==> src/rtl/apb_xfer_ctrl_0.sv <==
// apb_xfer_ctrl_0: single-outstanding APB master transfer controller.
// Accepts one request from the bridge, runs the APB SETUP/ACCESS phases on
// the slave picked by the one-hot ss vector, then holds the response
// until the bridge consumes it. Illegal selects (none or several slaves)
// short-circuit to a decode-error response without touching the bus.
//
// Handshakes: both req (req_valid/req_ready) and rsp (rsp_valid/rsp_ready)
// transfer exactly on a rising pclk edge where valid && ready are both 1;
// the payload must be stable while valid is high and ready is low, and
// ready never depends combinationally on valid.
module apb_xfer_ctrl_0 #(
  parameter int ADDR_WIDTH     = 32,
  parameter int DATA_WIDTH     = 32,
  parameter int SLAVE_NUM      = 5,
  parameter int TIMEOUT_CYCLES = 16
) (
  input  logic                            pclk,
  input  logic                            presetn,
  input  logic                            req_valid,
  output logic                            req_ready,
  input  logic [ADDR_WIDTH-1:0]           req_addr,
  input  logic                            req_write,
  input  logic [DATA_WIDTH-1:0]           req_wdata,
  input  logic [DATA_WIDTH/8-1:0]         req_strb,
  input  logic [2:0]                      req_prot,
  input  logic [SLAVE_NUM-1:0]            ss,
  output logic                            rsp_valid,
  input  logic                            rsp_ready,
  output logic [DATA_WIDTH-1:0]           rsp_rdata,
  output logic                            rsp_err,
  output logic [SLAVE_NUM-1:0]            psel,
  output logic                            penable,
  output logic [ADDR_WIDTH-1:0]           paddr,
  output logic                            pwrite,
  output logic [DATA_WIDTH-1:0]           pwdata,
  output logic [DATA_WIDTH/8-1:0]         pstrb,
  output logic [2:0]                      pprot,
  input  logic [SLAVE_NUM*DATA_WIDTH-1:0] prdata,
  input  logic [SLAVE_NUM-1:0]            pready,
  input  logic [SLAVE_NUM-1:0]            pslverr
);

  typedef enum logic [2:0] {
    IDLE   = 3'd0,
    SETUP  = 3'd1,
    ACCESS = 3'd2,
    DECERR = 3'd3,
    RESP   = 3'd4
  } state_t;

  // Current FSM state; kept as a plainly named register so checkers can
  // bind to it hierarchically.
  state_t state;

  // Select vector captured at acceptance; indexes the slave return muxes.
  logic [SLAVE_NUM-1:0] ss_q;

  // Counts ACCESS cycles spent with the selected pready low.
  logic [7:0] tcnt;

  // Last permitted wait count: ACCESS ends on the cycle tcnt reaches this.
  localparam logic [7:0] TLAST = 8'(TIMEOUT_CYCLES - 1);

  logic                  sel_ready;
  logic                  sel_err;
  logic [DATA_WIDTH-1:0] sel_rdata;

  // Pick the selected slave's return signals; others are masked off by ss_q.
  always_comb begin
    sel_ready = 1'b0;
    sel_err   = 1'b0;
    sel_rdata = '0;
    for (int i = 0; i < SLAVE_NUM; i++) begin
      if (ss_q[i]) begin
        sel_ready = sel_ready | pready[i];
        sel_err   = sel_err | pslverr[i];
        sel_rdata = sel_rdata | prdata[i*DATA_WIDTH +: DATA_WIDTH];
      end
    end
  end

  // Transfer FSM with all bus and response outputs registered.
  always_ff @(posedge pclk) begin
    if (!presetn) begin
      state     <= IDLE;
      req_ready <= 1'b1;
      ss_q      <= '0;
      tcnt      <= '0;
      psel      <= '0;
      penable   <= 1'b0;
      paddr     <= '0;
      pwrite    <= 1'b0;
      pwdata    <= '0;
      pstrb     <= '0;
      pprot     <= '0;
      rsp_valid <= 1'b0;
      rsp_err   <= 1'b0;
      rsp_rdata <= '0;
    end else begin
      case (state)
        IDLE: begin
          if (req_valid && req_ready) begin
            req_ready <= 1'b0;
            ss_q      <= ss;
            paddr     <= req_addr;
            pwrite    <= req_write;
            pwdata    <= req_wdata;
            pstrb     <= req_strb;
            pprot     <= req_prot;
            if ($onehot(ss)) begin
              psel  <= ss;
              state <= SETUP;
            end else begin
              // Zero or multiple selects: never drive psel for this request.
              psel  <= '0;
              state <= DECERR;
            end
          end
        end

        SETUP: begin
          penable <= 1'b1;
          tcnt    <= '0;
          state   <= ACCESS;
        end

        ACCESS: begin
          if (sel_ready) begin
            psel      <= '0;
            penable   <= 1'b0;
            rsp_valid <= 1'b1;
            rsp_err   <= sel_err;
            rsp_rdata <= pwrite ? '0 : sel_rdata;
            state     <= RESP;
          end else if (tcnt == TLAST) begin
            // Slave never answered: end the transfer with an error.
            psel      <= '0;
            penable   <= 1'b0;
            rsp_valid <= 1'b1;
            rsp_err   <= 1'b1;
            rsp_rdata <= '0;
            state     <= RESP;
          end else begin
            tcnt <= tcnt + 8'd1;
          end
        end

        DECERR: begin
          rsp_valid <= 1'b1;
          rsp_err   <= 1'b1;
          rsp_rdata <= '0;
          state     <= RESP;
        end

        RESP: begin
          if (rsp_ready) begin
            rsp_valid <= 1'b0;
            req_ready <= 1'b1;
            state     <= IDLE;
          end
        end

        default: begin
          psel      <= '0;
          penable   <= 1'b0;
          rsp_valid <= 1'b0;
          req_ready <= 1'b1;
          state     <= IDLE;
        end
      endcase
    end
  end

endmodule

==> config.mk <==
export PLATFORM = ihp-sg13g2
export DESIGN_NAME = apb_xfer_ctrl_0
export DESIGN_NICKNAME = d
export VERILOG_FILES = /design/src/rtl/apb_xfer_ctrl_0.sv
export SDC_FILE = /design/constraint.sdc
export NUM_CORES = 1
export LEC_CHECK = 0
export ABC_AREA = 1
export BUFFER_PORTS_ARGS = -buffer_cell sg13g2_buf_4
export CAP_MARGIN = 20
export CELL_PAD_IN_SITES_DETAIL_PLACEMENT = 1
export CELL_PAD_IN_SITES_GLOBAL_PLACEMENT = 1
export CORE_MARGIN = 17
export CORE_UTILIZATION = 37
export DETAILED_ROUTE_END_ITERATION = 12
export GPL_TIMING_DRIVEN = 0
export HOLD_SLACK_MARGIN = 0.12
export PLACE_DENSITY_LB_ADDON = 0.3
export SLEW_MARGIN = 20
export SYNTH_ARGS = -nofsm -noshare
export SYNTH_HDL_FRONTEND = slang
export SYNTH_SLANG_ARGS = --single-unit
==> constraint.sdc <==
create_clock -name pclk -period 1.5 [get_ports pclk]
set_input_delay 0 -clock pclk [delete_from_list [all_inputs] [get_ports pclk]]
set_output_delay 0 -clock pclk [all_outputs]
set_load 0.03 [all_outputs]
Word-level counts from Yosys, hierarchy flattened
Cells that the tools add are included.

Register bits: 129. Input bits: 251. Output and inout port bits: 113. Word-level logic and storage cells: 107.

Add/subtract/negate cells: 5. Equal/unequal tests: 11. Multiplexer cells: 45. Bitwise gates (word level): 16. Reduce and logical (&&, ||, !) cells: 16.

Operators with widths (number): 32-bit two-way mux (8); 32-bit OR (4); 32-bit one-hot mux with 2 select lines (1); 5-bit two-way mux (4); 1-bit two-way mux (18); 8-bit two-way mux (2); 8-bit one-hot mux with 2 select lines (1); 3-bit one-hot mux with 5 select lines (1); 5-bit one-hot mux with 3 select lines (1); 3-bit AND reduction (5); 3-bit two-way mux (4); 3-bit OR reduction (3); 8-bit by 1-bit adder with 8-bit output, second input constant (1); 8-bit by 4-bit == test with 1-bit output, second input constant (1); 2-bit inequality test, second input constant (4); 1-bit OR (8); 3-bit by 1-bit == test with 1-bit output, second input constant (2); 3-bit by 2-bit == test with 1-bit output, second input constant (2); 1-bit one-hot mux with 3 select lines (2); 2-bit AND reduction (3); 1-bit by 1-bit adder with 2-bit output (2); 1-bit inverter (4); 1-bit one-hot mux with 4 select lines (1); 2-bit nonzero test (2); 9 further kinds (9).

Longest topological paths before layout
Gate-level depths: netlist (run 1).

Depth after elaboration: 12. Depth in mapped cells: 12. Mapped depth without buffers: 10.

Least setup slack after synthesis (run 1)
Ideal clock, no wire load.

Path kind: register to register. Start: register ss_q[1]. End: register rsp_rdata[10]. Setup time: 0.118 ns. Data arrival time: 0.990 ns. Required time: 1.382 ns. Setup slack: 0.392 ns. Cell stages (with the launch flop): 13. Buffers on the path: 3. Clock period less this slack: 1.108 ns. Cell sequence: dfrbpq_1 -> buf_8 -> nand2_2 -> nand3_1 -> nor2_2 -> nand3_1 -> buf_8 -> nand2_2 -> inv_8 -> buf_16 -> nand2_2 -> nand2_2 -> nor2_2.

Word-level cells in the longest chain between the ends: 10. Elaborated cells on any way between the ends: 19. Classes of those cells: eq/ne: 1; mux: 11; bitwise: 6; reduce/logical: 1.

Ends and longest elaborated chain: start, declared (RTL line 56) `logic [SLAVE_NUM-1:0] ss_q;`; start signal, assigned (RTL line 104) `ss_q <= ss;`; 32-bit two-way mux (RTL line 74) `if (ss_q[i]) begin`; 32-bit OR (RTL line 77) `sel_rdata = sel_rdata | prdata[i*DATA_WIDTH +: DATA_WIDTH];`; 32-bit two-way mux (RTL line 74); 32-bit OR (RTL line 77); 32-bit two-way mux (RTL line 74); 32-bit OR (RTL line 77); 32-bit two-way mux (RTL line 74); 32-bit two-way mux (RTL line 133) `rsp_rdata <= pwrite ? '0 : sel_rdata;`; 32-bit two-way mux (RTL line 128) `if (sel_ready) begin`; 32-bit one-hot mux with 2 select lines (RTL line 100) `case (state)`; end signal, assigned (RTL line 133); end, declared (RTL line 29) `output logic [DATA_WIDTH-1:0] rsp_rdata,`.

Several ways; a longest one is shown, not always the timed one. A chain may end at the register's enable or synchronous reset.

Worst setup path after layout (run 1)
Start: register tcnt[1]. End: register tcnt[1].

Word-level cells in the longest chain between the ends: 4. Elaborated cells on any way between the ends: 7. Classes of those cells: add/sub: 1; eq/ne: 2; mux: 3; reduce/logical: 1.

Ends and longest elaborated chain: start, declared (RTL line 59) `logic [7:0] tcnt;`; start signal, assigned (RTL line 144) `tcnt <= tcnt + 8'd1;`; 8-bit by 1-bit adder with 8-bit output (RTL line 144); 8-bit two-way mux (RTL line 135) `end else if (tcnt == TLAST) begin`; 8-bit two-way mux (RTL line 128); 8-bit one-hot mux with 2 select lines (RTL line 100).

Several ways; a longest one is shown, not always the timed one. The select of a mux whose other input is x is not followed.

==> results of run 1 <==
-- worst paths after layout --
kind | slack (ns) | from | endpoint | cells past startpoint
setup / recovery | -0.06 | tcnt[1] | tcnt[1] | 13
hold reg to reg | 0.31 | rsp_valid | rsp_valid | 2
setup reg to reg | -0.06 | tcnt[1] | tcnt[1] | 13
hold / removal | 0.07 | prdata[36] | rsp_rdata[4] | 7
-- metrics by stage --
| stage | setup WS, ns | TNS, ns | std cells | cell area [sq um] | power [mW] |
|---|---|---|---|---|---|
| final | -0.0569 | -0.135 | 1776 | 25300 | 19.4 |
| after global routing | -0.125 | -2.53 | 1776 | 25300 | 20.1 |
| after CTS | 0.00146 | 0 | 1759 | 25000 | 18.4 |
| after detailed placement | -0.494 | -14.84 | 1518 | 20300 | 13.3 |
| after global placement | 0.101 | 0 | 1459 | 19900 | 12.8 |
| after floorplan | 0.392 | 0 | 1097 | 14600 | 10.3 |
-- cell usage in the layout, fill, tap and decap left out, drive strengths merged --
| cell type | Yosys | final |
|---|---|---|
| buf | 65 | 557 |
| nand2 | 270 | 270 |
| dlygate4sd3 | 0 | 186 |
| tiehi | 1 | 129 |
| dfrbpq | 129 | 129 |
| nor2 | 107 | 107 |
| inv | 99 | 100 |
| a21oi | 90 | 90 |
| o21ai | 83 | 83 |
| nand3 | 79 | 79 |
| nand3b | 32 | 32 |
| nor3 | 5 | 5 |
| xnor2 | 3 | 3 |
| nand2b | 3 | 3 |
| nor2b | 2 | 2 |
| a21o | 1 | 1 |
-- where the power goes --
part / switching, mW / internal, mW
clock: 1.44 / 3.16
sequential: 0.550 / 6.13
combinational: 4.53 / 3.55
-- cell families after synthesis --
family                 share of synthesized area
other                                   0.000530
AO/OA/AOI/OAI                              0.116
XOR/XNOR                                 0.00318
AND/OR/NAND/NOR                            0.323
flip-flops                                 0.462
buffers and inverters                     0.0965
-- per-layer routing --
layer	GRT usage	vias to the layer above	wire length, microns
Metal1	-	4682	-
Metal3	0.224	478	25800
Metal4	0.0128	4	4060
Metal5	0	-	73
Metal2	0.422	5090	34900
-- layout make-up --
type	count	area (sq um)
multi-input combinational	675	6070
clock inverter	1	5.44
fill	2363	10900
buffer	63	722
inverter	99	561
timing repair buffer	631	9230
tie	129	936
clock buffer	49	1500
sequential	129	6320
-- critical path, delay by kind of cell, from the launching register on --
kind,cells,cell delay [ns]
AND/OR/NAND/NOR,7,0.71
buffers and inverters,5,0.41
flip-flops,1,0.23
AO/OA/AOI/OAI,1,0.06
-- state kept, by name, summed over array words and instances, names as in the netlist, 3 cells and up --
signal and count:
paddr 32, pprot 3, psel 5, pstrb 4, pwdata 32, rsp_rdata 32
ss_q 5, state 3, tcnt 8
-- timing repair --
| action | CTS | global route |
|---|---|---|
| setup endpoints to repair | 89 | 98 |
| hold endpoints to repair | 123 | 0 |
| pin swaps | 3 | 13 |
| setup buffers | 4 | 20 |
| resized for setup | 23 | 42 |
| hold buffers | 187 | 0 |
==> results.sh, run 1 <==
export IMPL_initial_utilization=0.377
export IMPL_final_hold_violation_count=0
export IMPL_ys_flop_type="dfrbpq_1"
export IMPL_cp_max_fo=8
export IMPL_numCtsBuffers=49
export IMPL_final_core_util=0.698
export IMPL_clk_pin_slew_worst_paths_ns=0.03
export IMPL_drc=0
export IMPL_cts_tree="built"
export IMPL_dieArea_sq_mm=0.0512
export IMPL_crit_required_ns=1.74
export IMPL_violations="max-fanout violations, negative setup slack"
export IMPL_core_area_sq_mm=0.0363
export IMPL_vdd_ir_drop_max_uv=28500
export IMPL_synth_commonest_cells="nand2_1, dfrbpq_1, inv_1"
export IMPL_grt_pass1_vias=10500
export IMPL_grt_usage=0.159
export IMPL_routed_wl_microns=64800
export IMPL_yosysWarnings=1
export IMPL_rows=50
export IMPL_startpoint_type="flop"
export IMPL_grt_pass1_wl_microns=90100
export IMPL_slowest_delay_ns=0.23
export IMPL_rsz0062_at_grt="yes"
export IMPL_ant_nets=0
export IMPL_firstDrtPassIters=5
export IMPL_drv_fanout=1
export IMPL_cts_sinks=129
export IMPL_timing_final_crit_share=1.04
export IMPL_nets=2028
export IMPL_antenna_found_initial=0
export IMPL_fmax_mhz=642
export IMPL_dp_hpwl_microns=38600
export IMPL_tightestPinTransition_ns=0.290
export IMPL_netlist_top_cells_area="dfrbpq_1, nand2_1, a21oi_1"
export IMPL_worstSetupEndpointType="flop"
export IMPL_slowest_stage="dfrbpq_1"
export IMPL_ios=364
export IMPL_power_density_mw_per_mm2=764
export IMPL_grt_overflow=0
export IMPL_finClkSkew_ns=0.0150
export IMPL_syn_inst=969
export IMPL_maxCapViolations=0
export IMPL_hold_path_class="in2reg"
export IMPL_ys_ff_latch=129
export IMPL_via_count=10300
export IMPL_clkLatencyLatePin_ns=0.38
export IMPL_setup_ws_ns=-0.0569
export IMPL_n_antenna_cell=0
export IMPL_root_buffer="buf_8"
export IMPL_netlist_area_sq_mm=0.0137
export IMPL_area_growth_syn_to_layout_pct=85.2
export IMPL_p_leak_nw=740
export IMPL_yosys_area_top_type="dfrbpq_1"
export IMPL_synth_top_area_share=0.462
export IMPL_grt_max_degree=17
export IMPL_path_cells="nand2_2, nor3_2, nand2_2, nand3_1, buf_8, buf_1, buf_2, nand2_2, buf_8, buf_8, o21ai_1, nand2_1, nor2_1"
export IMPL_maxSlewHeadroom=0.884
export IMPL_viasPerCell=5.77
export IMPL_post_drt_wl_per_cell_microns=36.5
export IMPL_worstPathArrival_ns=1.80
export IMPL_post_route_min_period_ns=1.56
export IMPL_maxSlewViolCount=0
export IMPL_hold_ws_ns=0.0713
export IMPL_status="finished, violations left"
export IMPL_clk_path_buf_depth=3
export IMPL_die_h_microns=226
export IMPL_worstSetupPathType="reg2reg"
export IMPL_htreeDepth=5
export IMPL_port_buffers=362
export IMPL_final_layout_size_suffix_gt1_frac=0.346
export IMPL_place_congestion=0.575
export IMPL_drtIter0Drc=789
export IMPL_taps=0
export IMPL_setup_viol=11
export IMPL_postSynthAreaPerCell_sq_um=14.1
export IMPL_ys_seq_area_frac=0.462
export IMPL_synth_most_common_cell="nand2_1"
export IMPL_die_x_microns=226
export IMPL_synth_cell_type_count=25
(Power assumes the default switching activity.)
==> run 2, diff against run 1 <==
Settings changed: PLACE_DENSITY from default to 0.91, PLACE_DENSITY_LB_ADDON 0.3 to default.
==> run 2 against run 1 <==
  * The run still ends with max-fanout violations, negative setup slack unresolved
  * Clock-buffer cell count unchanged
  * Global-route usage increased by 0.54 points
  * Register-to-register slack better by 0.03 ns
  * Setup slack better by 0.034 ns
  * Wire length is 3.8% higher
  * Critical path depth grew 3
  * Sequential share of layout area grew 0.22 points
  * Via count is 2.0% higher
  * Cell count decreased by 0.28%
  * Worst hold slack improved by 0.082 ns
  * Critical path type unchanged
  * Largest cell class unchanged
==> results.sh, run 2 (synthesized netlist as in run 1, its figures left out) <==
export IMPL_slowest_stage="dfrbpq_2"
export IMPL_area_growth_syn_to_layout_pct=83.7
export IMPL_cts_sinks=129
export IMPL_critical_path_most_common_cell="buf_1"
export IMPL_initial_utilization=0.377
export IMPL_final_cell_mix="buf_4, nand2_1, dlygate4sd3_1, tiehi, dfrbpq_1"
export IMPL_routed_wl_microns=67300
export IMPL_final_common_cell="buf_4"
export IMPL_maxSlewViolCount=0
export IMPL_cts_tree="built"
export IMPL_drv_fanout=1
export IMPL_cp_max_fo=7
export IMPL_wl_metal3_microns=27400
export IMPL_port_buffers=362
export IMPL_path_cells="buf_1, buf_1, buf_1, buf_1, buf_1, buf_1, buf_1, buf_1, buf_1, nand2_1, nand3_1, nand3b_1, nand3_1, nand2_2, nand2_2, nor2_2"
export IMPL_post_route_min_period_ns=1.52
export IMPL_tightestPinTransition_ns=0.334
export IMPL_hold_path_class="in2reg"
export IMPL_core_area_sq_mm=0.0363
export IMPL_firstDrtPassIters=5
export IMPL_ios=364
export IMPL_antenna_found_initial=0
export IMPL_slowest_delay_ns=0.23
export IMPL_worstSetupPathType="reg2reg"
export IMPL_status="finished, violations left"
export IMPL_place_ws_ns=-0.494
export IMPL_grt_overflow=0
export IMPL_timing_final_crit_share=1.02
export IMPL_worstPathArrival_ns=1.77
export IMPL_reg_top3="paddr (32), pwdata (32), rsp_rdata (32)"
export IMPL_setup_ws_ns=-0.0232
export IMPL_die_x_microns=226
export IMPL_ant_nets=0
export IMPL_root_buffer="buf_8"
export IMPL_wl_metal4_microns=5000
export IMPL_nets=2023
export IMPL_maxCapViolations=0
export IMPL_reg2reg_depth=16
export IMPL_grt_max_degree=17
export IMPL_taps=0
export IMPL_power_density_mw_per_mm2=771
export IMPL_grt_pass1_wl_microns=92800
export IMPL_p_leak_nw=755
export IMPL_fmax_mhz=657
export IMPL_htreeDepth=5
export IMPL_violations="max-fanout violations, negative setup slack"
export IMPL_grt_pass1_vias=10700
export IMPL_grt_usage=0.164
export IMPL_dieArea_sq_mm=0.0512
export IMPL_crit_required_ns=1.74
export IMPL_post_drt_wl_per_cell_microns=38.0
export IMPL_setup_viol=2
export IMPL_clkLatencyLatePin_ns=0.37
export IMPL_dp_hpwl_microns=39200
export IMPL_via_count=10500
export IMPL_r2r_end="rsp_rdata[30]"
export IMPL_die_h_microns=226
export IMPL_n_antenna_cell=0
export IMPL_r2r_start="ss_q[1]"
export IMPL_vdd_ir_drop_max_uv=12900
export IMPL_final_core_util=0.693
export IMPL_final_hold_violation_count=0
export IMPL_drtIter0Drc=799
export IMPL_metal2_length_microns=34800
export IMPL_viasPerCell=5.90
export IMPL_clk_pin_slew_worst_paths_ns=0.03
export IMPL_worstSetupEndpointType="flop"
export IMPL_maxSlewHeadroom=0.867
export IMPL_rows=50
export IMPL_finClkSkew_ns=0.0114
export IMPL_r2r_setup_slack_ns=-0.02
export IMPL_numCtsBuffers=49
export IMPL_final_layout_size_suffix_gt1_frac=0.348
export IMPL_top_layer="Metal5"
export IMPL_worstSetupEndpoint="rsp_rdata[30]"
export IMPL_startpoint_type="flop"
export IMPL_place_congestion=0.604
export IMPL_drc=0
export IMPL_rsz0062_at_grt="yes"
export IMPL_clk_path_buf_depth=3
export IMPL_critPathLaunch="ss_q[1]"
-- run 2: changes by cell type in the layout (fill, tap and decap cells not counted), moves of 4 or more --
cell	change
dlygate4sd3_1	-9
buf_4	+8
buf_1	+4
buf_8	-4
-- run 2: critical path: cells and delay by family (launching register included) --
kind	cells	cell delay, ns
buffers and inverters	9	0.72
AND/OR/NAND/NOR	7	0.47
flip-flops	1	0.23
-- run 2: per-layer routing --
layer   up-vias  GRT usage
Metal1     4667          -
Metal2     5243      0.421
Metal3      533      0.239
Metal4       12     0.0192
Metal5        -          0
-- run 2: metrics by stage --
stage / power [mW] / TNS, ns / cell area (sq um) / std cells / hold slack [ns]
final: 19.4 / -0.0396 / 25100 / 1771 / 0.153
after CTS: 18.5 / -0.0282 / 24900 / 1752 / 0.120
after global placement: 12.8 / 0 / 19900 / 1459 / 0.163
after global routing: 20.1 / -0.880 / 25100 / 1771 / 0.159
after floorplan: 10.3 / 0 / 14600 / 1097 / 0.0995
after detailed placement: 13.3 / -17.54 / 20300 / 1518 / 0.168
-- run 2: what timing repair did --
action,in CTS,in global routing
pin swaps,4,11
setup buffers,7,23
resized for setup,29,37
endpoints found under the setup margin,99,102
endpoints found under the hold margin,124,0
hold buffers,177,0
-- run 2: final cells by class --
cell class | instances | area (sq um)
Inverter | 99 | 564
Clock inverter | 1 | 5.44
Timing Repair Buffer | 627 | 9040
Clock buffer | 49 | 1500
Fill cell | 2335 | 11100
Buffer | 62 | 699
Sequential cell | 129 | 6330
Multi-Input combinational cell | 675 | 6060
Tie cell | 129 | 936
-- run 2: worst min path at each step --
stage | startpoint | end | slack [ns] | cells after the start
6_report | prdata[99] | rsp_rdata[3] | 0.15 | 8
3_5_place_dp | req_wdata[21] | pwdata[21] | 0.17 | 3
3_3_place_gp | req_addr[11] | paddr[11] | 0.16 | 3
5_1_grt | prdata[17] | rsp_rdata[17] | 0.16 | 8
4_1_cts | prdata[95] | rsp_rdata[31] | 0.12 | 8
2_1_floorplan | req_wdata[12] | pwdata[12] | 0.1 | 2
-- run 2: power breakdown --
part	internal, mW	switching (mW)
Combinational	3.44	4.64
Clock	3.16	1.44
Sequential	6.13	0.568
Total	12.7	6.64
==> run 3, diff against run 2 <==
Settings changed: PLACE_DENSITY 0.91 to default, PLACE_DENSITY_LB_ADDON from default to 0.1, RECOVER_POWER from default to 50.
==> run 3 against run 2 <==
  * The run still ends with max-fanout violations, negative setup slack unresolved
  * Register-to-register slack better by 0.02 ns
  * Critical path depth is 1 lower
  * Core utilization decreased by 1.8 points
  * Sequential share of layout area is 0.66 points higher
  * Setup slack gained 0.023 ns
  * Worst hold slack better by 0.0019 ns
  * First-iteration DRC count is 33% lower
  * Design area down 2.6%
  * Clock power about the same
  * Non-clock buffer count fell by 1
  * Critical endpoint is now rsp_rdata[16]
  * Largest power group unchanged
==> results.sh, run 3 (synthesized netlist as in run 1, its figures left out) <==
export IMPL_path_cells="buf_8, nand2_2, nand3_1, nor2_2, nand3_1, buf_8, nand2_2, inv_8, buf_16, buf_16, buf_16, buf_2, nand2_2, nand2_2, nor2_2"
export IMPL_hold_ws_ns=0.155
export IMPL_reg2reg_depth=15
export IMPL_clk_path_buf_depth=3
export IMPL_worst_path_stages=15
export IMPL_hold_end="rsp_rdata[7]"
export IMPL_die_h_microns=226
export IMPL_final_hold_violation_count=0
export IMPL_post_drt_wl_per_cell_microns=33.9
export IMPL_initial_utilization=0.377
export IMPL_regArea_sq_mm=0.00633
export IMPL_die_x_microns=226
export IMPL_power_switching_mw=6.27
export IMPL_violations="max-fanout violations, negative setup slack"
export IMPL_wl_metal3_microns=25600
export IMPL_p_comb_frac=0.396
export IMPL_dp_hpwl_microns=37900
export IMPL_worstSetupEndpointType="flop"
export IMPL_hold_path_class="in2reg"
export IMPL_r2r_end="rsp_rdata[16]"
export IMPL_rsz0062_at_grt="yes"
export IMPL_worstSetupPathType="reg2reg"
export IMPL_vdd_ir_drop_max_uv=14800
export IMPL_r2r_setup_slack_ns=-0.0004
export IMPL_drv_fanout=1
export IMPL_grt_pass1_wl_microns=85900
export IMPL_area_growth_syn_to_layout_pct=79.0
export IMPL_swShare=0.339
export IMPL_tightestPinTransition_ns=0.301
export IMPL_multi_input_area_sq_mm=0.00605
export IMPL_clkLatencyLatePin_ns=0.38
export IMPL_finClkSkew_ns=0.0187
export IMPL_power_density_mw_per_mm2=756
export IMPL_viasPerCell=5.45
export IMPL_cpLargestDelayFamily="simple AND/OR/NAND/NOR gates"
export IMPL_cts_sinks=129
export IMPL_root_buffer="buf_8"
export IMPL_place_congestion=0.590
export IMPL_port_buffers=362
export IMPL_final_common_cell="buf_4"
export IMPL_fmax_mhz=667
export IMPL_grt_pass1_vias=10300
export IMPL_critical_path_most_common_cell="nand2_2"
export IMPL_place_ws_ns=-0.494
export IMPL_nets=2022
export IMPL_final_cell_mix="buf_4, nand2_1, dlygate4sd3_1, buf_1, tiehi"
export IMPL_ios=364
export IMPL_routed_wl_microns=60000
export IMPL_htreeDepth=5
export IMPL_p_int_mw=12.2
export IMPL_r2r_start="ss_q[1]"
export IMPL_wl_metal4_microns=1860
export IMPL_crit_required_ns=1.76
export IMPL_path_buf_inv=7
export IMPL_worstHoldStart="prdata[71]"
export IMPL_maxCapViolations=0
export IMPL_post_route_min_period_ns=1.50
export IMPL_power_frac_seq=0.357
export IMPL_slowest_delay_ns=0.18
export IMPL_grt_max_degree=17
export IMPL_setup_viol=1
export IMPL_metal2_length_microns=32600
export IMPL_antenna_found_initial=0
export IMPL_setup_tns_ns=-0.000373
export IMPL_numCtsBuffers=49
export IMPL_p_leak_nw=775
export IMPL_slowest_stage="dfrbpq_2"
export IMPL_grt_usage=0.150
export IMPL_maxSlewHeadroom=0.880
export IMPL_hold_path_depth=8
export IMPL_status="finished, violations left"
export IMPL_cts_tree="built"
export IMPL_fillers=2403
export IMPL_timing_final_crit_share=1.00
export IMPL_ant_nets=0
export IMPL_reg_top3="paddr (32), pwdata (32), rsp_rdata (32)"
export IMPL_clk_pin_slew_worst_paths_ns=0.03
export IMPL_maxSlewViolCount=0
export IMPL_via_count=9642
export IMPL_rows=50
export IMPL_dieArea_sq_mm=0.0512
export IMPL_cp_max_fo=8
export IMPL_firstDrtPassIters=4
export IMPL_p_clk_frac=0.248
export IMPL_core_area_sq_mm=0.0363
export IMPL_n_antenna_cell=0
export IMPL_drc=0
export IMPL_final_layout_size_suffix_gt1_frac=0.286
export IMPL_final_core_util=0.675
export IMPL_startpoint_type="flop"
export IMPL_grt_overflow=0
export IMPL_worstPathArrival_ns=1.76
export IMPL_taps=0
export IMPL_setup_ws_ns=-0.000373
export IMPL_drtIter0Drc=537
## run 3: metrics by stage
step / area [sq um] / cells / total power, mW
after floorplan: 14600 / 1097 / 10.3
after global placement: 19900 / 1459 / 12.9
after detailed placement: 20300 / 1518 / 13.3
after CTS: 25000 / 1759 / 18.4
after global routing: 24500 / 1770 / 19.3
final: 24500 / 1770 / 18.5
## run 3: worst max path at each step
| stage | start | endpoint |
|---|---|---|
| detailed placement | tcnt[0] | rsp_rdata[14] |
| floorplan | ss_q[1] | rsp_rdata[10] |
| global route | ss_q[3] | rsp_rdata[14] |
| global placement | ss_q[1] | rsp_rdata[5] |
| CTS | ss_q[2] | rsp_rdata[5] |
| finish | ss_q[1] | rsp_rdata[16] |
## run 3: layout make-up
cell class / count / share of cell area
flip-flops and latches: 129 / 0.258
repair buffers: 624 / 0.342
plain buffers: 64 / 0.0304
inverters: 99 / 0.0229
clock inverters: 1 / 0.000222
multi-input cells: 675 / 0.247
tie cells: 129 / 0.0382
clock buffers: 49 / 0.0614
## run 3: worst reg2reg max path, delay by kind of cell (launching register included)
| family | cells | stage delay [ns] |
|---|---|---|
| buffers and inverters | 7 | 0.57 |
| flip-flops | 1 | 0.18 |
| AND/OR/NAND/NOR | 8 | 0.65 |
## run 3: power groups by stage
stage | logic [mW] | registers, mW | clock network (mW)
floorplan | 2.94 | 7.39 | 0
global placement | 6.29 | 6.57 | 0
detailed placement | 6.66 | 6.61 | 0
CTS | 7.28 | 6.59 | 4.53
global route | 7.84 | 6.67 | 4.77
finish | 7.32 | 6.60 | 4.59
## run 3: routing by layer
metal / up-vias / part of all wire / global-route usage
Metal3: 213 / 0.43 / 0.227
Metal4: 0 / 0.031 / 0.00622
Metal1: 4664 / - / -
Metal2: 4765 / 0.54 / 0.387
Metal5: - / 0 / 0
## run 3: timing repair
item	4_1_cts	5_1_grt
pin swaps	4	7
setup buffers	5	12
hold buffers	186	1
hold endpoints to repair	120	1
setup endpoints to repair	94	87
resized for setup	19	45
